## src/rtl/time_set_pkg.sv

```systemverilog
// time_set_pkg: shared definitions for the clock-setting controller.
//   mode_e          : operating modes (NORMAL, SET_HOUR, SET_MIN; code 3 unused)
//   HOUR_MAX        : largest hour value (23)
//   MIN_MAX/SEC_MAX : largest minute/second value (59)
//   CLK_HZ_DEFAULT  : default input clock frequency in Hz
package time_set_pkg;

    typedef enum logic [1:0] {
        NORMAL   = 2'd0,
        SET_HOUR = 2'd1,
        SET_MIN  = 2'd2
    } mode_e;

    localparam int HOUR_MAX       = 23;
    localparam int MIN_MAX        = 59;
    localparam int SEC_MAX        = 59;
    localparam int CLK_HZ_DEFAULT = 50_000_000;

endpackage

```

## src/rtl/mod_updown_cnt.sv

```systemverilog
// mod_updown_cnt: modulo-MOD up/down counter with wrap-carry.
//   CLK   : clock, rising edge
//   RST   : asynchronous active-high reset, clears value
//   inc   : count up (wraps MOD-1 -> 0)
//   dec   : count down (wraps 0 -> MOD-1)
//   clr   : synchronous clear, overrides inc/dec
//   value : registered count, 0..MOD-1
//   carry : high in the cycle an increment wraps MOD-1 -> 0
// inc and dec together cancel and leave the value unchanged.
module mod_updown_cnt #(
    parameter int MOD = 60,
    parameter int W   = 6
) (
    input  logic         CLK,
    input  logic         RST,
    input  logic         inc,
    input  logic         dec,
    input  logic         clr,
    output logic [W-1:0] value,
    output logic         carry
);

    localparam logic [W-1:0] LAST = W'(MOD - 1);

    assign carry = inc & ~dec & ~clr & (value == LAST);

    always_ff @(posedge CLK or posedge RST) begin
        if (RST) begin
            value <= '0;
        end else if (clr) begin
            value <= '0;
        end else if (inc && !dec) begin
            value <= (value == LAST) ? '0 : value + W'(1);
        end else if (dec && !inc) begin
            value <= (value == '0) ? LAST : value - W'(1);
        end
    end

endmodule

```

## src/rtl/time_set_ctrl.sv

```systemverilog
// time_set_ctrl: 24-hour time-of-day counter with button-driven set modes.
//   CLK   : system clock, rising edge
//   RST   : asynchronous active-high reset (time 00:00:00, NORMAL mode)
//   BTN   : single-cycle press pulses: [0] MODE, [1] UP, [2] DOWN
//   HOUR  : hours 0..23 (registered)
//   MIN   : minutes 0..59 (registered)
//   SEC   : seconds 0..59 (registered)
//   MODE  : 0 NORMAL, 1 SET_HOUR, 2 SET_MIN (registered)
//   BLINK : 2 Hz blank strobe for the field being set, 0 in NORMAL
// MODE presses advance NORMAL -> SET_HOUR -> SET_MIN -> NORMAL and take
// priority over UP/DOWN in the same cycle. Time only runs in NORMAL.
module time_set_ctrl
    import time_set_pkg::*;
#(
    parameter int CLK_HZ = CLK_HZ_DEFAULT
) (
    input  logic       CLK,
    input  logic       RST,
    input  logic [2:0] BTN,
    output logic [4:0] HOUR,
    output logic [5:0] MIN,
    output logic [5:0] SEC,
    output logic [1:0] MODE,
    output logic       BLINK
);

    localparam int PRESC_W   = $clog2(CLK_HZ);
    localparam int BLINK_DIV = CLK_HZ / 4;
    localparam int BLINK_W   = (BLINK_DIV > 1) ? $clog2(BLINK_DIV) : 1;

    localparam logic [PRESC_W-1:0] PRESC_LAST = PRESC_W'(CLK_HZ - 1);
    localparam logic [BLINK_W-1:0] BLINK_LAST = BLINK_W'(BLINK_DIV - 1);

    mode_e               mode_q, mode_d;
    logic                mode_chg;
    logic                edit_up, edit_dn;
    logic [PRESC_W-1:0]  presc_q;
    logic [BLINK_W-1:0]  bcnt_q;
    logic                blink_q;
    logic                tick;
    logic                sec_clr, sec_carry;
    logic                min_inc, min_dec, min_carry;
    logic                hour_inc, hour_dec;
    // The day rollover 23:59:59 -> 00:00:00 feeds nothing further.
    logic                hour_carry_unused;

    // Mode FSM state register
    always_ff @(posedge CLK or posedge RST) begin
        if (RST) begin
            mode_q <= NORMAL;
        end else begin
            mode_q <= mode_d;
        end
    end

    // Next mode; the unused code falls back to NORMAL on the next edge.
    always_comb begin
        mode_d = mode_q;
        case (mode_q)
            NORMAL:   if (BTN[0]) mode_d = SET_HOUR;
            SET_HOUR: if (BTN[0]) mode_d = SET_MIN;
            SET_MIN:  if (BTN[0]) mode_d = NORMAL;
            default:  mode_d = NORMAL;
        endcase
    end

    assign mode_chg = (mode_d != mode_q);

    // A MODE press swallows any UP/DOWN in the same cycle; UP+DOWN cancel.
    assign edit_up = BTN[1] & ~BTN[2] & ~BTN[0];
    assign edit_dn = BTN[2] & ~BTN[1] & ~BTN[0];

    // One-second prescaler, parked at 0 outside NORMAL so that re-entering
    // NORMAL gives a full second before the first SEC increment.
    always_ff @(posedge CLK or posedge RST) begin
        if (RST) begin
            presc_q <= '0;
        end else if (mode_q == NORMAL && !mode_chg) begin
            presc_q <= (presc_q == PRESC_LAST) ? '0 : presc_q + PRESC_W'(1);
        end else begin
            presc_q <= '0;
        end
    end

    assign tick = (mode_q == NORMAL) && (presc_q == PRESC_LAST);

    // Blink generator: restarts high on every mode change, then toggles
    // every CLK_HZ/4 cycles while a field is being set.
    always_ff @(posedge CLK or posedge RST) begin
        if (RST) begin
            bcnt_q  <= '0;
            blink_q <= 1'b0;
        end else if (mode_d == NORMAL) begin
            bcnt_q  <= '0;
            blink_q <= 1'b0;
        end else if (mode_chg) begin
            bcnt_q  <= '0;
            blink_q <= 1'b1;
        end else if (bcnt_q == BLINK_LAST) begin
            bcnt_q  <= '0;
            blink_q <= ~blink_q;
        end else begin
            bcnt_q  <= bcnt_q + BLINK_W'(1);
        end
    end

    // Leaving SET_MIN restarts the minute at :00.
    assign sec_clr  = (mode_q == SET_MIN) && BTN[0];

    // Minute edits wrap within the minute field only; the minute carry
    // reaches HOUR only while the clock is running.
    assign min_inc  = sec_carry | ((mode_q == SET_MIN) & edit_up);
    assign min_dec  = (mode_q == SET_MIN) & edit_dn;
    assign hour_inc = (min_carry & (mode_q == NORMAL)) | ((mode_q == SET_HOUR) & edit_up);
    assign hour_dec = (mode_q == SET_HOUR) & edit_dn;

    mod_updown_cnt #(.MOD(SEC_MAX + 1), .W(6)) u_sec (
        .CLK   (CLK),
        .RST   (RST),
        .inc   (tick),
        .dec   (1'b0),
        .clr   (sec_clr),
        .value (SEC),
        .carry (sec_carry)
    );

    mod_updown_cnt #(.MOD(MIN_MAX + 1), .W(6)) u_min (
        .CLK   (CLK),
        .RST   (RST),
        .inc   (min_inc),
        .dec   (min_dec),
        .clr   (1'b0),
        .value (MIN),
        .carry (min_carry)
    );

    mod_updown_cnt #(.MOD(HOUR_MAX + 1), .W(5)) u_hour (
        .CLK   (CLK),
        .RST   (RST),
        .inc   (hour_inc),
        .dec   (hour_dec),
        .clr   (1'b0),
        .value (HOUR),
        .carry (hour_carry_unused)
    );

    assign MODE  = mode_q;
    assign BLINK = blink_q;

endmodule

```

## config.mk

```make
export PLATFORM = ihp-sg13g2
export DESIGN_NAME = time_set_ctrl
export DESIGN_NICKNAME = d
export VERILOG_FILES = /design/src/rtl/time_set_pkg.sv /design/src/rtl/mod_updown_cnt.sv /design/src/rtl/time_set_ctrl.sv
export SDC_FILE = /design/constraint.sdc
export NUM_CORES = 1
export LEC_CHECK = 0
export BUFFER_PORTS_ARGS = -buffer_cell sg13g2_buf_2
export CAP_MARGIN = 10
export CORE_ASPECT_RATIO = 0.9
export CORE_MARGIN = 24
export CORE_UTILIZATION = 38
export DETAILED_ROUTE_END_ITERATION = 10
export GPL_TIMING_DRIVEN = 0
export PLACE_DENSITY_LB_ADDON = 0.1
export SLEW_MARGIN = 5
export SYNTH_ARGS = -nofsm -noshare
export SYNTH_HDL_FRONTEND = slang
export SYNTH_SLANG_ARGS = --single-unit
```

## constraint.sdc

```tcl
create_clock -name CLK -period 1.69 [get_ports CLK]
set_clock_uncertainty 0.15 [all_clocks]
set_input_delay 0 -clock CLK [delete_from_list [all_inputs] [get_ports CLK]]
set_output_delay 0 -clock CLK [all_outputs]
set_load 0.01 [all_outputs]
```

## ihp-sg13g2_excerpts/config.mk

```make
# Excerpt of ihp-sg13g2/config.mk
# A value set with ?= is a default, which the design's own settings replace.
export DONT_USE_CELLS += \
sg13g2_lgcp_1 \
sg13g2_sighold \
sg13g2_slgcp_1 \
sg13g2_dfrbp_2
export CORE_MARGIN ?= 17.5
export PLACE_DENSITY ?= 0.65
export MIN_ROUTING_LAYER    ?= Metal2
export MAX_ROUTING_LAYER    ?= Metal5
```

## ihp-sg13g2_excerpts/tech.lef

```lef
# Excerpt of ihp-sg13g2/lef/sg13g2_tech.lef
LAYER Metal2
  TYPE ROUTING ;
  DIRECTION VERTICAL ;
  PITCH 0.48 ;
  WIDTH 0.20 ;
END Metal2
LAYER Metal3
  TYPE ROUTING ;
  DIRECTION HORIZONTAL ;
  PITCH 0.42 ;
  WIDTH 0.20 ;
END Metal3
LAYER Metal4
  TYPE ROUTING ;
  DIRECTION VERTICAL ;
  PITCH 0.48 ;
  WIDTH 0.20 ;
END Metal4
LAYER Metal5
  TYPE ROUTING ;
  DIRECTION HORIZONTAL ;
  PITCH 0.42 ;
  WIDTH 0.20 ;
END Metal5
# Excerpt of ihp-sg13g2/lef/sg13g2_stdcell.lef
SITE CoreSite
  CLASS CORE ;
  SIZE 0.48 BY 3.78 ;
END CoreSite
```

## ihp-sg13g2_excerpts/setRC.tcl

```tcl
# Excerpt of ihp-sg13g2/setRC.tcl
# kohm/um and pF/um, for estimates until the routed wires are extracted.
set_layer_rc -layer Metal2 -resistance 2.53519E-03 -capacitance 1.69121E-04
set_layer_rc -layer Metal3 -resistance 1.54329E-03 -capacitance 1.82832E-04
set_layer_rc -layer Metal4 -resistance 6.31424E-04 -capacitance 1.66454E-04
set_layer_rc -layer Metal5 -resistance 6.84051E-04 -capacitance 8.57431E-05
set_wire_rc -signal -resistance 2.07259E-03 -capacitance 1.73072E-04
set_wire_rc -clock -resistance 2.48603E-03 -capacitance 1.44812E-04
```

## ihp-sg13g2_excerpts/cells.lib

```liberty
/* Excerpt of the cell library that the flow read, with its values unchanged. It holds, for a
   selection of cell families, the type with the most total area after synthesis (run 1). It also
   covers part of the worst setup path after synthesis (run 1). Some of that path's arcs have their
   delay table, in full. Of an arc's conditions, only those that set its delay on the path are kept.
   Further tables are examples, with their first few index points only. Other cells, attributes and
   tables are omitted. */
/* ihp-sg13g2/lib/sg13g2_stdcell_typ_1p20V_25C.lib */
library (sg13g2_stdcell_typ_1p20V_25C) {
  delay_model : table_lookup;
  capacitive_load_unit (1,pf);
  leakage_power_unit : "1pW";
  time_unit : "1ns";
  voltage_unit : "1V";
  nom_temperature : 25;
  nom_voltage : 1.2;
  operating_conditions (sg13g2_stdcell_typ_1p20V_25C) {
    process : 1;
    temperature : 25;
    voltage : 1.2;
  }
  lu_table_template (TIMING_DELAY_7x7ds1) {
    variable_1 : input_net_transition;
    variable_2 : total_output_net_capacitance;
  }
  power_lut_template (passive_POWER_7x1ds1) {
    variable_1 : input_transition_time;
  }
  cell (sg13g2_dfrbpq_1) {
    area : 48.9888;
    cell_leakage_power : 510.516;
    pin (Q) {
      direction : "output";
      function : "IQ";
      max_capacitance : 0.3;
    }
    pin (CLK) {
      direction : "input";
      capacitance : 0.00276968;
      rise_capacitance : 0.00296935;
      fall_capacitance : 0.00253673;
      internal_power () {
        rise_power (passive_POWER_7x1ds1) {
          index_1 ("0.0186, 0.0966");
          values ( \
            "0.0110468, 0.0106605" \
          );
        }
      }
    }
    pin (D) {
      direction : "input";
      capacitance : 0.00141962;
      rise_capacitance : 0.00140953;
      fall_capacitance : 0.00142972;
    }
    pin (RESET_B) {
      direction : "input";
      capacitance : 0.00508666;
      rise_capacitance : 0.00509659;
      fall_capacitance : 0.00507838;
    }
    ff (IQ,IQN) {
      clear : "RESET_B'";
      clocked_on : "CLK";
      next_state : "D";
    }
  }
  cell (sg13g2_mux2_2) {
    area : 19.9584;
    pin (X) {
      direction : "output";
      function : "(!S*A0)+(S*A1)";
      max_capacitance : 0.6;
      timing () {
        related_pin : "S";
        timing_sense : negative_unate;
        timing_type : combinational;
        when : "(A0 * !A1)";
        cell_fall (TIMING_DELAY_7x7ds1) {
          index_1 ("0.0186, 0.0966, 0.174, 0.3294, 0.6408, 1.263, 2.5074");
          index_2 ("0.001, 0.0468, 0.078, 0.1296, 0.216, 0.36, 0.6");
          values ( \
            "0.15996, 0.238554, 0.27659, 0.335951, 0.43254, 0.592519, 0.858846", \
            "0.193317, 0.272163, 0.310003, 0.369416, 0.466192, 0.626262, 0.892759", \
            "0.214624, 0.293276, 0.331283, 0.390525, 0.48729, 0.647503, 0.913652", \
            "0.245266, 0.323874, 0.36169, 0.42102, 0.517797, 0.677954, 0.944068", \
            "0.28999, 0.36845, 0.406695, 0.465923, 0.56268, 0.722743, 0.98889", \
            "0.352524, 0.431608, 0.469421, 0.528779, 0.62552, 0.785975, 1.05203", \
            "0.437078, 0.517357, 0.555379, 0.61486, 0.71183, 0.872073, 1.13843" \
          );
        }
      }
    }
    pin (A0) {
      direction : "input";
      capacitance : 0.00277208;
      rise_capacitance : 0.00281155;
      fall_capacitance : 0.0027326;
    }
    pin (A1) {
      direction : "input";
      capacitance : 0.00287527;
      rise_capacitance : 0.00291488;
      fall_capacitance : 0.00283566;
    }
    pin (S) {
      direction : "input";
      capacitance : 0.00504218;
      rise_capacitance : 0.0050886;
      fall_capacitance : 0.00499575;
    }
  }
  cell (sg13g2_nand4_1) {
    area : 10.8864;
    cell_leakage_power : 91.5718;
    pin (Y) {
      direction : "output";
      function : "!(A*B*C*D)";
      max_capacitance : 0.3;
      timing () {
        related_pin : "A";
        timing_sense : negative_unate;
        timing_type : combinational;
        cell_fall (TIMING_DELAY_7x7ds1) {
          index_1 ("0.0186, 0.0966, 0.174, 0.3294, 0.6408, 1.263, 2.5074");
          index_2 ("0.001, 0.0234, 0.039, 0.0648, 0.108, 0.18, 0.3");
          values ( \
            "0.0571422, 0.23621, 0.358715, 0.560983, 0.899797, 1.46363, 2.40448", \
            "0.0832838, 0.269501, 0.392465, 0.595222, 0.934148, 1.49842, 2.43911", \
            "0.101703, 0.302745, 0.426483, 0.629321, 0.968394, 1.53301, 2.47339", \
            "0.128065, 0.362824, 0.492718, 0.69756, 1.03638, 1.60097, 2.54196", \
            "0.166688, 0.458366, 0.607765, 0.829731, 1.17673, 1.74079, 2.68016", \
            "0.222943, 0.598115, 0.783269, 1.04512, 1.43144, 2.02012, 2.9652", \
            "0.306275, 0.798252, 1.03454, 1.36326, 1.83016, 2.50546, 3.51282" \
          );
        }
      }
    }
    pin (A) {
      direction : "input";
      capacitance : 0.00287103;
      rise_capacitance : 0.00290247;
      fall_capacitance : 0.00283958;
    }
    pin (B) {
      direction : "input";
      capacitance : 0.00301034;
      rise_capacitance : 0.00310698;
      fall_capacitance : 0.00291369;
    }
    pin (C) {
      direction : "input";
      capacitance : 0.00302907;
      rise_capacitance : 0.00313842;
      fall_capacitance : 0.00291972;
    }
    pin (D) {
      direction : "input";
      capacitance : 0.00299934;
      rise_capacitance : 0.00312127;
      fall_capacitance : 0.00287742;
    }
  }
  cell (sg13g2_nor2_1) {
    area : 7.2576;
    cell_leakage_power : 82.9235;
    pin (Y) {
      direction : "output";
      function : "!(A+B)";
      max_capacitance : 0.3;
    }
    pin (A) {
      direction : "input";
      capacitance : 0.00304068;
      rise_capacitance : 0.00301218;
      fall_capacitance : 0.00306918;
    }
    pin (B) {
      direction : "input";
      capacitance : 0.00291906;
      rise_capacitance : 0.00299277;
      fall_capacitance : 0.00284534;
    }
  }
  cell (sg13g2_nor2_2) {
    area : 10.8864;
    pin (Y) {
      direction : "output";
      function : "!(A+B)";
      max_capacitance : 0.3;
      timing () {
        related_pin : "A";
        timing_sense : negative_unate;
        timing_type : combinational;
        cell_rise (TIMING_DELAY_7x7ds1) {
          index_1 ("0.0186, 0.0966, 0.174, 0.3294, 0.6408, 1.263, 2.5074");
          index_2 ("0.001, 0.0234, 0.039, 0.0648, 0.108, 0.18, 0.3");
          values ( \
            "0.0393946, 0.106203, 0.15156, 0.226241, 0.351065, 0.55913, 0.905332", \
            "0.0627281, 0.136898, 0.183051, 0.258155, 0.383367, 0.591488, 0.938075", \
            "0.0745904, 0.16073, 0.209575, 0.286174, 0.411712, 0.620061, 0.966714", \
            "0.0886413, 0.198483, 0.254663, 0.338018, 0.468399, 0.678387, 1.02547", \
            "0.103554, 0.253653, 0.325128, 0.424193, 0.570256, 0.792368, 1.14477", \
            "0.12346, 0.326083, 0.422011, 0.551189, 0.728166, 0.984079, 1.36435", \
            "0.151259, 0.4223, 0.551574, 0.725507, 0.961217, 1.27751, 1.72753" \
          );
        }
      }
    }
    pin (A) {
      direction : "input";
      capacitance : 0.00580332;
      rise_capacitance : 0.0057576;
      fall_capacitance : 0.00584904;
    }
    pin (B) {
      direction : "input";
      capacitance : 0.00560432;
      rise_capacitance : 0.00575112;
      fall_capacitance : 0.00545751;
    }
  }
  cell (sg13g2_xnor2_1) {
    area : 14.5152;
    cell_leakage_power : 194.767;
    pin (Y) {
      direction : "output";
      function : "!(A^B)";
      max_capacitance : 0.3;
    }
    pin (A) {
      direction : "input";
      capacitance : 0.00562179;
      rise_capacitance : 0.00565498;
      fall_capacitance : 0.0055886;
    }
    pin (B) {
      direction : "input";
      capacitance : 0.00508831;
      rise_capacitance : 0.00510961;
      fall_capacitance : 0.00506701;
    }
  }
}
```

; After elaboration in Yosys (flattened, before gate mapping)
; Cells that the tools add are included.
[totals]
out_inout_bits = 20
ff_bits = 70
elab_cells = 86
input_bits = 5
[classes]
n_bitwise = 21
n_reduce_logical = 20
n_addsub = 7
eq_ne = 8
n_mux = 23
[op_table]
columns = operator, n
row1 = two-way mux 24 bit, 3
row2 = two-way mux 26 bit, 2
row3 = two-way mux 6 bit, 7
row4 = "adder 26 x 1 -> 26 bit, second input constant", 1
row5 = "== test 26 bit, second input constant", 1
row6 = "adder 24 x 1 -> 24 bit, second input constant", 1
row7 = "== test 24 bit, second input constant", 1
row8 = two-way mux 5 bit, 4
row9 = bitwise AND 1 bit, 13
row10 = "adder 6 x 1 -> 6 bit, second input constant", 2
row11 = "== test 6 bit, second input constant", 2
row12 = logical AND 1 bit, 7
row13 = zero test 6 bit, 1
row14 = two-way mux 2 bit, 3
row15 = inverter 1 bit, 6
row16 = one-hot mux 2 bit (3 select lines), 1
row17 = nonzero test 2 bit, 3
row18 = "subtractor 6 x 1 -> 6 bit, second input constant", 1
row19 = "adder 5 x 1 -> 5 bit, second input constant", 1
row20 = "== test 5 bit, second input constant", 1
row21 = zero test 1 bit, 5
row22 = zero test 5 bit, 1
row23 = "subtractor 5 x 1 -> 5 bit, second input constant", 1
row24 = zero test 2 bit, 2
row25 = 6 further kinds, 9

; Longest topological paths before layout
; Gate-level depths: netlist (run 1).
[depth]
depth_word = 14
ltp_mapped = 9
mapped_depth_nobuf = 6

; By module
; From an unflattened synthesis (run 1), not the netlist that was laid out.
[unflattened]
hier_cells = 476
area_unflattened_um2 = 7604.0
[modules_own_cells]
columns = module, seq_area_each_um2, instances, cells_per_inst, area_per_inst_um2
row1 = time_set_ctrl, 2596.4, 1, 319, 5343.4
row2 = mod_updown_cnt (u_min ...), 293.9, 2, 58, 827.3
row3 = mod_updown_cnt (u_hour), 244.9, 1, 41, 606.0

; Worst setup path before layout (run 1)
; OpenSTA, ideal clock, no wires.
[synth_path]
kind = register to register
startpoint = register presc_q[0]
endpoint = register u_min.value[5]
slack_ps = 139
required_ps = 1401
path_buffers = 2
arrival_ps = 1263
stages_incl_launch_ff = 9
synth_period_minus_slack_ps = 1551
setup_ps = 139
cell_sequence = dfrbpq_1 nand4_1 nor2_2 nand3_1 buf_4 o21ai_1 buf_4 mux2_2 a221oi_1
[synth_between]
elab_chain_len = 8
word_cells_on_any_way = 10
classes_between = 1 x eq/ne / 1 x mux / 3 x bitwise / 5 x reduce/logical
[synth_lines]
columns = item, line_no
row1 = from (decl), time_set_ctrl.sv:37  ; logic [PRESC_W-1:0] presc_q;
row2 = from (signal assigned), time_set_ctrl.sv:79  ; presc_q <= (presc_q == PRESC_LAST) ? '0 : presc_q + PRESC_W'(1);
row3 = == test 26 bit *, time_set_ctrl.sv:85  ; assign tick = (mode_q == NORMAL) && (presc_q == PRESC_LAST);
row4 = logical AND 1 bit *, time_set_ctrl.sv:85
row5 = bitwise AND 1 bit * (2 in series), mod_updown_cnt.sv:25  ; assign carry = inc & ~dec & ~clr & (value == LAST);
row6 = bitwise OR 1 bit *, time_set_ctrl.sv:112  ; assign min_inc = sec_carry | ((mode_q == SET_MIN) & edit_up);
row7 = zero test 1 bit, mod_updown_cnt.sv:34  ; end else if (dec && !inc) begin
row8 = logical AND 1 bit, mod_updown_cnt.sv:34
row9 = nonzero test 2 bit (no source line), n/a
row10 = to (signal assigned), mod_updown_cnt.sv:33  ; value <= (value == LAST) ? '0 : value + W'(1);
row11 = to (signal assigned), mod_updown_cnt.sv:35  ; value <= (value == '0) ? LAST : value - W'(1);
row12 = to (decl), mod_updown_cnt.sv:19  ; output logic [W-1:0] value,
; Every way passes the cells marked *; elsewhere a longest branch is shown, timed or not.
; A chain may end at the register's enable or synchronous reset.

; Worst setup path in the final report (run 1)
[layout_path]
startpoint = register presc_q[16]
endpoint = register u_min.value[3]
; Same word-level chain as after synthesis.

; Cells and area after synthesis (run 1), for the excerpt's cell types
[synth_cells_by_type]
columns = cell, n, area_um2
row1 = dfrbpq_1, 70, 3429.2
row2 = nor2_1, 67, 486.3
row3 = xnor2_1, 33, 479.0
row4 = nand4_1, 19, 206.8
row5 = mux2_2, 2, 39.9
row6 = nor2_2, 2, 21.8
row7 = types not in the excerpt (27), 209, 2090.1
row8 = all cells, 402, 6753.1

; Slew, load and delay along the worst setup path after synthesis (run 1)
; OpenSTA, ideal clock, no wires.
[synth_launch]
kind = register to register
launch_clock_arrival_ns = 0.0000
[synth_arcs]
columns = cell, arc, edge_in_out, in_slew_ns, fanout, load_cap_pF, arc_delay_ns, out_arrival_ns
row1 = dfrbpq_1, CLK -> Q, rise -> rise, 0.0000, 5, 0.0174, 0.1951, 0.1951
row2 = nand4_1, A -> Y, rise -> fall, 0.0802, 4, 0.0197, 0.2319, 0.4269
row3 = nor2_2, A -> Y, fall -> rise, 0.2472, 7, 0.0223, 0.1736, 0.6006
row4 = nand3_1, A -> Y, rise -> fall, 0.1338, 1, 0.0036, 0.0950, 0.6956
row5 = buf_4, A -> X, fall -> fall, 0.0734, 8, 0.0237, 0.1046, 0.8003
row6 = o21ai_1, A2 -> Y, fall -> rise, 0.0346, 1, 0.0039, 0.0848, 0.8851
row7 = buf_4, A -> X, rise -> rise, 0.0773, 9, 0.0341, 0.1296, 1.0146
row8 = mux2_2, S -> X, rise -> fall, 0.0523, 1, 0.0028, 0.1774, 1.1921
row9 = a221oi_1, C1 -> Y, fall -> rise, 0.0370, 1, 0.0014, 0.0706, 1.2627
[synth_path_end]
arrival_ns = 1.2627
required_ns = 1.4013
slack_ns = 0.1386

==> impl_metrics.json, run 1 <==
{
  "clk_latency_ns": 0.29,
  "grt_max_degree": 17,
  "final_core_util_pct": 48.6,
  "grt_pass1_wl_um": 18800,
  "critical_path_class": "register to register",
  "slowest_delay_ns": 0.19,
  "yosysTopAreaCell": "dfrbpq_1",
  "syn_to_final_growth_pct": 22.0,
  "stdcell_count": 498,
  "die_y_um": 174,
  "antenna_found_initial": 0,
  "wl_um": 11600,
  "mappedNetlistArea_um2": 6750,
  "core.rowCount": 32,
  "ys_seq_area_share_pct": 50.8,
  "fin_crit_sh_pct": 96.7,
  "via_per_inst": 5.89,
  "maxSlewHeadroom_pct": 87.5,
  "drive_gt1_share_pct": 15.1,
  "port_buffers": 23,
  "ys_top_cells_by_count": "70 x dfrbpq_1, 67 x nor2_1, 33 x xnor2_1, 25 x inv_1, 23 x nand2_1",
  "synth_comb_area_leader": "simple AND/OR/NAND/NOR gates",
  "ys_top_cells_by_area": "dfrbpq_1 51%, nor2_1 7.2%, xnor2_1 7.1%",
  "internal_power_mw": 4.32,
  "syn_nets": 407,
  "p_sw_mw": 1.18,
  "drv_fanout": 1,
  "worstPathArrival_ns": 1.64,
  "clockPowerShare_pct": 36.6,
  "critPathCaptureType": "register",
  "drc_errors": 0,
  "outcome": "finished with violations",
  "postRouteAntennaNets": 0,
  "synth_top_area_share_pct": 50.8,
  "path_clk_slew_ns": 0.03,
  "hold_slack_ns": 0.0308,
  "comb_power_share_pct": 13.7,
  "power.density_nw_per_um2": 668,
  "p_leak_nw": 586,
  "netSwitchingFraction_pct": 21.4,
  "grt_usage_pct": 4.92,
  "crit_path_start_kind": "register",
  "max-cap-violations": 0,
  "min_path_type": "primary input to register",
  "synth-xor-area-share_pct": 11.2,
  "start_util_pct": 39.8,
  "violations": "fanout limit",
  "globalplace.congestion": 0.491,
  "yosys.cell_types.count": 33,
  "diodes": 0,
  "seqPwrFrac_pct": 49.7,
  "finalSetupViolations": 0,
  "synth_simple_gate_area_share_pct": 27.9,
  "ys.flop_type": "dfrbpq_1",
  "core-area_um2": 17000,
  "die_width_um": 189,
  "drtIter0Drc": 114,
  "synthMuxAreaShare_pct": 1.40,
  "cp.required_ns": 1.70,
  "cts_tree": "built",
  "nNetsFinal": 495,
  "dp_hpwl_um": 8320,
  "worstPathCellList": "buf_8 > nor4_2 > and4_1 > nand3_1 > buf_4 > o21ai_1 > buf_4 > buf_8 > mux2_2 > a22oi_1",
  "wl_per_cell_um": 23.3,
  "yosysWarningCount": 1,
  "io_pins": 25,
  "slew_viol_final": 0,
  "syn_inst": 402,
  "synth_compound_area_share_pct": 5.02,
  "grt_pass1_vias": 3075,
  "numCtsBuffers": 17,
  "taps": 0,
  "grt_overflow": 0,
  "clock_sinks": 70,
  "hold_violations": 0,
  "dieArea_um2": 32900,
  "dp.cells": 445,
  "tightest_slew_ns": 0.313,
  "synth_area_per_cell_um2": 16.8,
  "clockBufferDepth": 2,
  "cts_root_buf": "buf_8",
  "synth_seq_cells": 70,
  "slowest_stage": "dfrbpq_2",
  "path_max_fanout": 8,
  "htree_levels": 4,
  "rsz0062_at_grt": "true",
  "fmax_mhz": 612,
  "fin_crit_ns": 1.63,
  "ir_drop_uv": 6780,
  "firstDrtPassIters": 4,
  "route.vias.total": 2933,
  "synthMostInstantiatedCell": "dfrbpq_1"
}
layer usage:
metal | global-route usage [%] | share of wire [%] | wire length, um | vias up
Metal5 | 0 | 0 | 0 | -
Metal3 | 8.41 | 46 | 5400 | 35
Metal4 | 0.201 | 2.1 | 248 | 0
Metal2 | 11.4 | 51 | 5980 | 1288
Metal1 | - | - | - | 1610
cell usage in the layout (no fill, tap or decap), drive strengths merged, types with 4 or more instances in the layout:
cell,n
a21oi,11
and2,6
and3,4
and4,8
buf,95
dfrbpq,70
inv,35
mux2,5
nand2,23
nand2b,8
nand3,21
nand4,19
nor2,69
nor2b,12
nor3,13
nor4,7
o21ai,16
or4,5
xnor2,33
xor2,19
worst max-delay path: cells and delay by family, from the launching register on:
| family | cells | cell delay, ns |
|---|---|---|
| flops | 1 | 0.19 |
| buf+inv | 4 | 0.38 |
| simple gates | 3 | 0.43 |
| compound gates | 2 | 0.18 |
| mux | 1 | 0.17 |
area by class of cell:
class                   count  area (um^2)
multi-input cells         295         3110
clock buffers              17          749
inverters                  25          136
fillers                  1000         8720
clock inverters            10         54.4
flip-flops and latches     70         3440
plain buffers              10          103
repair buffers             71          637
power by group through the flow:
| stage | clock, mW | sequential, mW | combinational (mW) |
|---|---|---|---|
| finish | 2.01 | 2.73 | 0.752 |
| floorplan | 0 | 2.74 | 0.415 |
| CTS | 2.05 | 2.74 | 0.751 |
| global placement | 0 | 2.76 | 0.696 |
| detailed placement | 0 | 2.76 | 0.733 |
| global route | 2.13 | 2.77 | 0.844 |
through the flow:
stage          setup TNS (ns)  worst slack (ns)  total power [mW]  instance area (um^2)
2_1_floorplan               0             0.111              3.16                  6750
3_3_place_gp           -33.26            -0.485              3.45                  6960
3_5_place_dp            -2.40            -0.266              3.49                  7110
4_1_cts               -0.0263           -0.0263              5.54                  8040
5_1_grt               -0.0967           -0.0345              5.75                  8240
6_report                    0            0.0564              5.50                  8240
worst paths after layout:
kind | from | endpoint | slack [ns] | cells past startpoint
setup reg to reg | presc_q[16]$_DFF_PP0_ | u_min.value[3]$_DFFE_PP0P_ | 0.06 | 10
max in group asynchronous | RST | u_sec.value[0]$_DFFE_PP0P_ | 0.76 | 6
hold / removal | BTN[2] | u_hour.value[0]$_DFFE_PP0P_ | 0.03 | 5
setup / recovery | presc_q[16]$_DFF_PP0_ | u_min.value[3]$_DFFE_PP0P_ | 0.06 | 10
min in group asynchronous | RST | u_hour.value[2]$_DFFE_PP0P_ | 0.05 | 4
hold reg to reg | presc_q[0]$_DFF_PP0_ | presc_q[0]$_DFF_PP0_ | 0.13 | 1
cell families after synthesis:
| logic type | after synthesis |
|---|---|
| AOI/OAI and AO/OA | 34 |
| DFF | 70 |
| xor gates and xnor gates | 52 |
| buffers and inverters | 37 |
| and+or+nand+nor | 204 |
| muxes | 5 |
sequential cells by signal, summed over array words and instances (netlist names):
signal	count
presc_q	26
BLINK	1
u_hour.value	5
u_min.value	6
u_sec.value	6
bcnt_q	24
MODE	2
repair_timing:
item,CTS,global route
setup buffers,5,20
gates resized for setup,9,18
hold buffers,3,0
pin swaps,5,13
endpoints found under the setup margin,27,30
gates cloned,0,0
hold endpoints to repair,5,0
No activity file was read; power rests on OpenSTA's default activity.
==> run 2, diff against run 1 <==
- ABC_AREA: not set -> 1
- clock period: 1.69 -> 1.63 ns (I/O delays scaled with it)
==> impl_metrics.json, run 2 <==
{
  "ir_drop_uv": 6280,
  "synthMostInstantiatedCell": "nor2_1",
  "via_per_inst": 5.51,
  "mappedNetlistArea_um2": 6540,
  "htree_levels": 4,
  "die_width_um": 186,
  "syn_nets": 457,
  "yosysTopAreaCell": "dfrbpq_1",
  "core.rowCount": 32,
  "ys_top_cells_by_area": "dfrbpq_1 52%, nor2_1 9.4%, nor3_1 6.9%",
  "multi_input_area_um2": 2940,
  "regMostFlops": "presc_q",
  "postRouteAntennaNets": 0,
  "fmax_mhz": 534,
  "p_leak_nw": 554,
  "worstPathCellList": "inv_8 > nor3_2 > nand4_1 > buf_2 > nor3_2 > nand4_1 > buf_4 > buf_1 > nor3_2 > and2_1 > nand2_2 > nor2_2 > nand3_1 > a21oi_1",
  "antenna_found_initial": 0,
  "path_clk_slew_ns": 0.04,
  "nNetsFinal": 610,
  "fin_crit_sh_pct": 115,
  "setup_ws_ns": -0.241,
  "violations": "fanout limit, setup timing",
  "dieArea_um2": 32100,
  "drv_fanout": 1,
  "cp-endpoint": "presc_q[23]$_DFF_PP0_",
  "finalPower_mw": 4.54,
  "maxSlewHeadroom_pct": 88.4,
  "outcome": "finished with violations",
  "final_common_cell": "buf_1",
  "worstRegToRegCells": 14,
  "cts_tree": "built",
  "hold_violations": 0,
  "synth_comb_area_leader": "simple AND/OR/NAND/NOR gates",
  "register_area_um2": 3440,
  "largest_register_ffs": 26,
  "wl_um": 12300,
  "drtIter0Drc": 154,
  "yosysWarningCount": 1,
  "synth_compound_area_share_pct": 5.71,
  "path_max_fanout": 4,
  "fillers": 993,
  "r2r_slack_ns": -0.24,
  "synth-xor-area-share_pct": 1.55,
  "taps": 0,
  "synth_simple_gate_area_share_pct": 33.6,
  "final_cell_mix": "86 x buf_1, 76 x inv_1, 67 x nor2_1",
  "cts_root_buf": "buf_4",
  "max-cap-violations": 0,
  "grt_pass1_vias": 3440,
  "grt_usage_pct": 5.28,
  "crit_start": "presc_q[2]$_DFF_PP0_",
  "tightest_slew_ns": 0.292,
  "crit_path_start_kind": "register",
  "cp.required_ns": 1.69,
  "cp.depth": 14,
  "critical_path_class": "register to register",
  "ys_top_cells_by_count": "85 x nor2_1, 74 x inv_1, 70 x dfrbpq_1, 57 x nand2_1, 50 x nor3_1",
  "start_util_pct": 39.1,
  "clk_latency_ns": 0.34,
  "critPathCaptureType": "register",
  "grt_pass1_wl_um": 19600,
  "finalSetupViolations": 27,
  "ys_seq_area_share_pct": 52.4,
  "grt_max_degree": 17,
  "die_y_um": 172,
  "ys.flop_type": "dfrbpq_1",
  "slew_viol_final": 0,
  "diodes": 0,
  "cp.buffers_inverters": 4,
  "wl_per_cell_um": 20.1,
  "syn_to_final_growth_pct": 29.6,
  "core-area_um2": 16700,
  "synthMuxAreaShare_pct": 0,
  "slowest_delay_ns": 0.22,
  "syn_inst": 452,
  "drc_errors": 0,
  "synth_area_per_cell_um2": 14.5,
  "place_ws_ns": -0.591,
  "yosys.cell_types.count": 26,
  "synth_top_area_share_pct": 52.4,
  "worstPathArrival_ns": 1.93,
  "clockBufferDepth": 2,
  "synth_seq_cells": 70,
  "clock_sinks": 70,
  "firstDrtPassIters": 4,
  "cpLargestDelayFamily": "simple AND/OR/NAND/NOR gates",
  "port_buffers": 24,
  "crit_path_frequent_cell": "nor3_2",
  "dp_hpwl_um": 8170,
  "r2r_end": "presc_q[23]$_DFF_PP0_",
  "globalplace.congestion": 0.473,
  "power.density_nw_per_um2": 535,
  "numCtsBuffers": 17,
  "route.vias.total": 3380,
  "min_path_type": "primary input to register",
  "grt_overflow": 0,
  "rsz0062_at_grt": "true",
  "reg_top3": "presc_q x26, bcnt_q x24",
  "io_pins": 25,
  "fin_crit_ns": 1.87,
  "drive_gt1_share_pct": 25.0,
  "slowest_stage": "dfrbpq_2",
  "rr_startpoint": "presc_q[2]$_DFF_PP0_"
}
-- run 2: logic make-up (layout without fill, tap and decap cells) --
| family | Yosys count | after routing |
|---|---|---|
| flops | 70 | 70 |
| buf+inv | 78 | 239 |
| compound gates | 40 | 40 |
| xor+xnor | 7 | 7 |
| simple gates | 257 | 257 |
-- run 2: how the worst min path moves through the flow --
| stage | startpoint | to | cells past startpoint |
|---|---|---|---|
| 2_1_floorplan | BTN[0] | MODE[1]$_DFF_PP0_ | 1 |
| 3_3_place_gp | BTN[0] | MODE[1]$_DFF_PP0_ | 2 |
| 3_5_place_dp | BTN[0] | MODE[1]$_DFF_PP0_ | 2 |
| 4_1_cts | BTN[2] | u_hour.value[1]$_DFFE_PP0P_ | 6 |
| 5_1_grt | BTN[2] | u_min.value[5]$_DFFE_PP0P_ | 6 |
| 6_report | BTN[2] | u_min.value[5]$_DFFE_PP0P_ | 6 |
-- run 2: area by class of cell --
type                            instances  area share [%]
Sequential cell                        70            40.6
Inverter                               76            5.30
Multi-Input combinational cell        304            34.7
Clock buffer                           17            4.62
Buffer                                  2           0.171
Timing Repair Buffer                  134            14.0
Clock inverter                         10           0.642
-- run 2: through the flow --
stage,utilization [%],hold slack [ns],instance area (um^2),setup TNS (ns),instances
floorplan,-,-0.0623,6570,-1.44,452
global placement,40.6,0.0767,6780,-46.58,476
detailed placement,41.2,0.0773,6890,-10.31,491
CTS,47.4,0.0121,7920,-2.62,582
global route,50.7,0.0282,8480,-7.20,613
finish,50.7,0.00281,8480,-3.10,613
-- run 2: worst min-delay path, delay by kind of cell --
family	cells	cell delay, ns
AOI/OAI and AO/OA	2	0.17
buffers and inverters	2	0.10
and+or+nand+nor	2	0.18
-- run 2: metal layers --
metal   vias to the layer above  GRT usage, %  routed length, um
Metal4                        0         0.114                125
Metal1                     1843             -                  -
Metal5                        -             0                  0
Metal2                     1502          12.8               6750
Metal3                       35          8.72               5440
-- run 2: what timing repair did --
action / CTS / global route
gates resized for setup: 13 / 75
endpoints found under the hold margin: 28 / 0
hold buffers: 4 / 0
setup buffers: 61 / 62
pin swaps: 20 / 29
setup endpoints to repair: 39 / 45
-- run 2: power breakdown --
group	internal, mW	total, mW	switching, mW
Combinational	0.251	0.605	0.354
Sequential	2.56	2.68	0.123
Clock	0.758	1.25	0.496
==> run 3, diff against run 2 <==
- clock period: 1.63 -> 1.93 ns (I/O delays scaled with it)
==> impl_metrics.json, run 3 (same netlist as run 2, synthesis figures left out) <==
{
  "outcome": "finished with violations",
  "violations": "fanout limit",
  "wl_per_cell_um": 20.5,
  "worstPathArrival_ns": 1.95,
  "die_width_um": 186,
  "globalplace.congestion": 0.490,
  "regMostFlops": "presc_q",
  "port_buffers": 24,
  "grt_max_degree": 17,
  "start_util_pct": 39.1,
  "drtIter0Drc": 126,
  "ir_drop_uv": 5700,
  "htree_levels": 4,
  "antenna_found_initial": 0,
  "diodes": 0,
  "final_cell_mix": "82 x inv_1, 80 x nor2_1, 65 x dfrbpq_1",
  "drive_gt1_share_pct": 16.4,
  "path_clk_slew_ns": 0.03,
  "max-cap-violations": 0,
  "final_common_cell": "inv_1",
  "place_ws_ns": -0.304,
  "clock_sinks": 70,
  "fmax_mhz": 529,
  "r2r_slack_ns": 0.04,
  "fin_crit_ns": 1.89,
  "taps": 0,
  "worstRegToRegCells": 14,
  "crit_path_start_kind": "register",
  "dieArea_um2": 32100,
  "grt_usage_pct": 4.97,
  "dp_hpwl_um": 8290,
  "grt_pass1_vias": 3162,
  "rr_startpoint": "presc_q[0]$_DFF_PP0_",
  "syn_to_final_growth_pct": 18.3,
  "maxSlewHeadroom_pct": 87.9,
  "critPathCaptureType": "register",
  "fin_crit_sh_pct": 98.0,
  "grt_pass1_wl_um": 18500,
  "drc_errors": 0,
  "wl_um": 11300,
  "drv_fanout": 1,
  "die_y_um": 172,
  "grt_overflow": 0,
  "power.density_nw_per_um2": 491,
  "min_path_cells": 3,
  "critical_path_class": "register to register",
  "io_pins": 25,
  "tns_ns": 0,
  "clockBufferDepth": 2,
  "finalSetupViolations": 0,
  "nNetsFinal": 551,
  "slew_viol_final": 0,
  "core-area_um2": 16700,
  "cts_root_buf": "buf_4",
  "postRouteAntennaNets": 0,
  "setup_ws_ns": 0.0385,
  "min_to": "MODE[1]$_DFF_PP0_",
  "tightest_slew_ns": 0.303,
  "hold_start": "BTN[0]",
  "numCtsBuffers": 17,
  "cp.required_ns": 1.98,
  "cts_tree": "built",
  "r2r_end": "presc_q[21]$_DFF_PP0_",
  "clk_latency_ns": 0.33,
  "via_per_inst": 5.63,
  "hold_violations": 0,
  "firstDrtPassIters": 4,
  "fillers": 1039,
  "min_path_type": "primary input to register",
  "final_core_util_pct": 46.3,
  "p_leak_nw": 587,
  "reg_top3": "presc_q x26, bcnt_q x24",
  "largest_register_ffs": 26,
  "rsz0062_at_grt": "true",
  "route.vias.total": 3121,
  "path_max_fanout": 4,
  "core.rowCount": 32
}
==> run 3: cell count changes in the layout (fill, tap and decap cells not counted), sizes merged <==
cell	previous run	this run
buf	149	89
dlygate4sd3	4	5
==> run 3: worst max-delay path, cell delays in order (launching register included) <==
cell and delay (ns):
dfrbpq_2 0.19, nand2_2 0.06, nor3_2 0.13, nand4_1 0.11, buf_2 0.11, nor3_2 0.13
nand4_1 0.14, buf_4 0.12, nor3_2 0.09, nand3_1 0.13, buf_2 0.12, nor3_2 0.09
buf_2 0.11, nor2_2 0.03, nor3_2 0.06
==> run 3: layout make-up <==
type                       count  area (um^2)  area share, %
clock buffer                  17          392           5.06
timing repair buffer          75          646           8.34
buffer                         2         14.5          0.187
multi-input combinational    304         2760           35.7
inverter                      76          435           5.62
sequential                    70         3440           44.4
clock inverter                10         54.4          0.703
==> run 3: worst max path at each step <==
stage / from / endpoint / slack (ns) / depth (start not counted)
finish: presc_q[0]$_DFF_PP0_ / presc_q[21]$_DFF_PP0_ / 0.04 / 14
global route: presc_q[0]$_DFF_PP0_ / presc_q[21]$_DFF_PP0_ / -0.11 / 14
CTS: bcnt_q[0]$_DFF_PP0_ / bcnt_q[23]$_DFF_PP0_ / 0.001 / 18
detailed placement: presc_q[2]$_DFF_PP0_ / presc_q[22]$_DFF_PP0_ / -0.30 / 10
global placement: presc_q[2]$_DFF_PP0_ / presc_q[25]$_DFF_PP0_ / -0.27 / 12
floorplan: presc_q[2]$_DFF_PP0_ / presc_q[25]$_DFF_PP0_ / 0.1 / 12
==> run 3: through the flow <==
stage	instances	instance area (um^2)	hold slack, ns	total power, mW
after floorplan	452	6540	-0.0623	2.56
after global placement	476	6760	0.0665	2.76
after detailed placement	491	6870	0.0624	2.76
after CTS	528	7440	0.0152	3.83
after global routing	554	7740	0.106	3.97
final	554	7740	0.115	3.80
==> run 3: routing by layer <==
metal	wire length [um]	share of wire [%]	GRT usage [%]
Metal2	5850	52	11.4
Metal3	5430	48	8.80
Metal4	52	0.46	0
Metal5	0	0	0
==> run 3: power breakdown <==
part | internal, mW | switching (mW) | total, mW
clock network | 0.639 | 0.413 | 1.05
registers | 2.15 | 0.0996 | 2.25
logic | 0.205 | 0.288 | 0.493
==> run 3: repair_timing <==
action | in CTS | in global routing
setup endpoints to repair | 17 | 23
hold buffers | 4 | 1
pin swaps | 5 | 16
gates resized for setup | 2 | 24
setup buffers | 6 | 25
endpoints found under the hold margin | 28 | 3
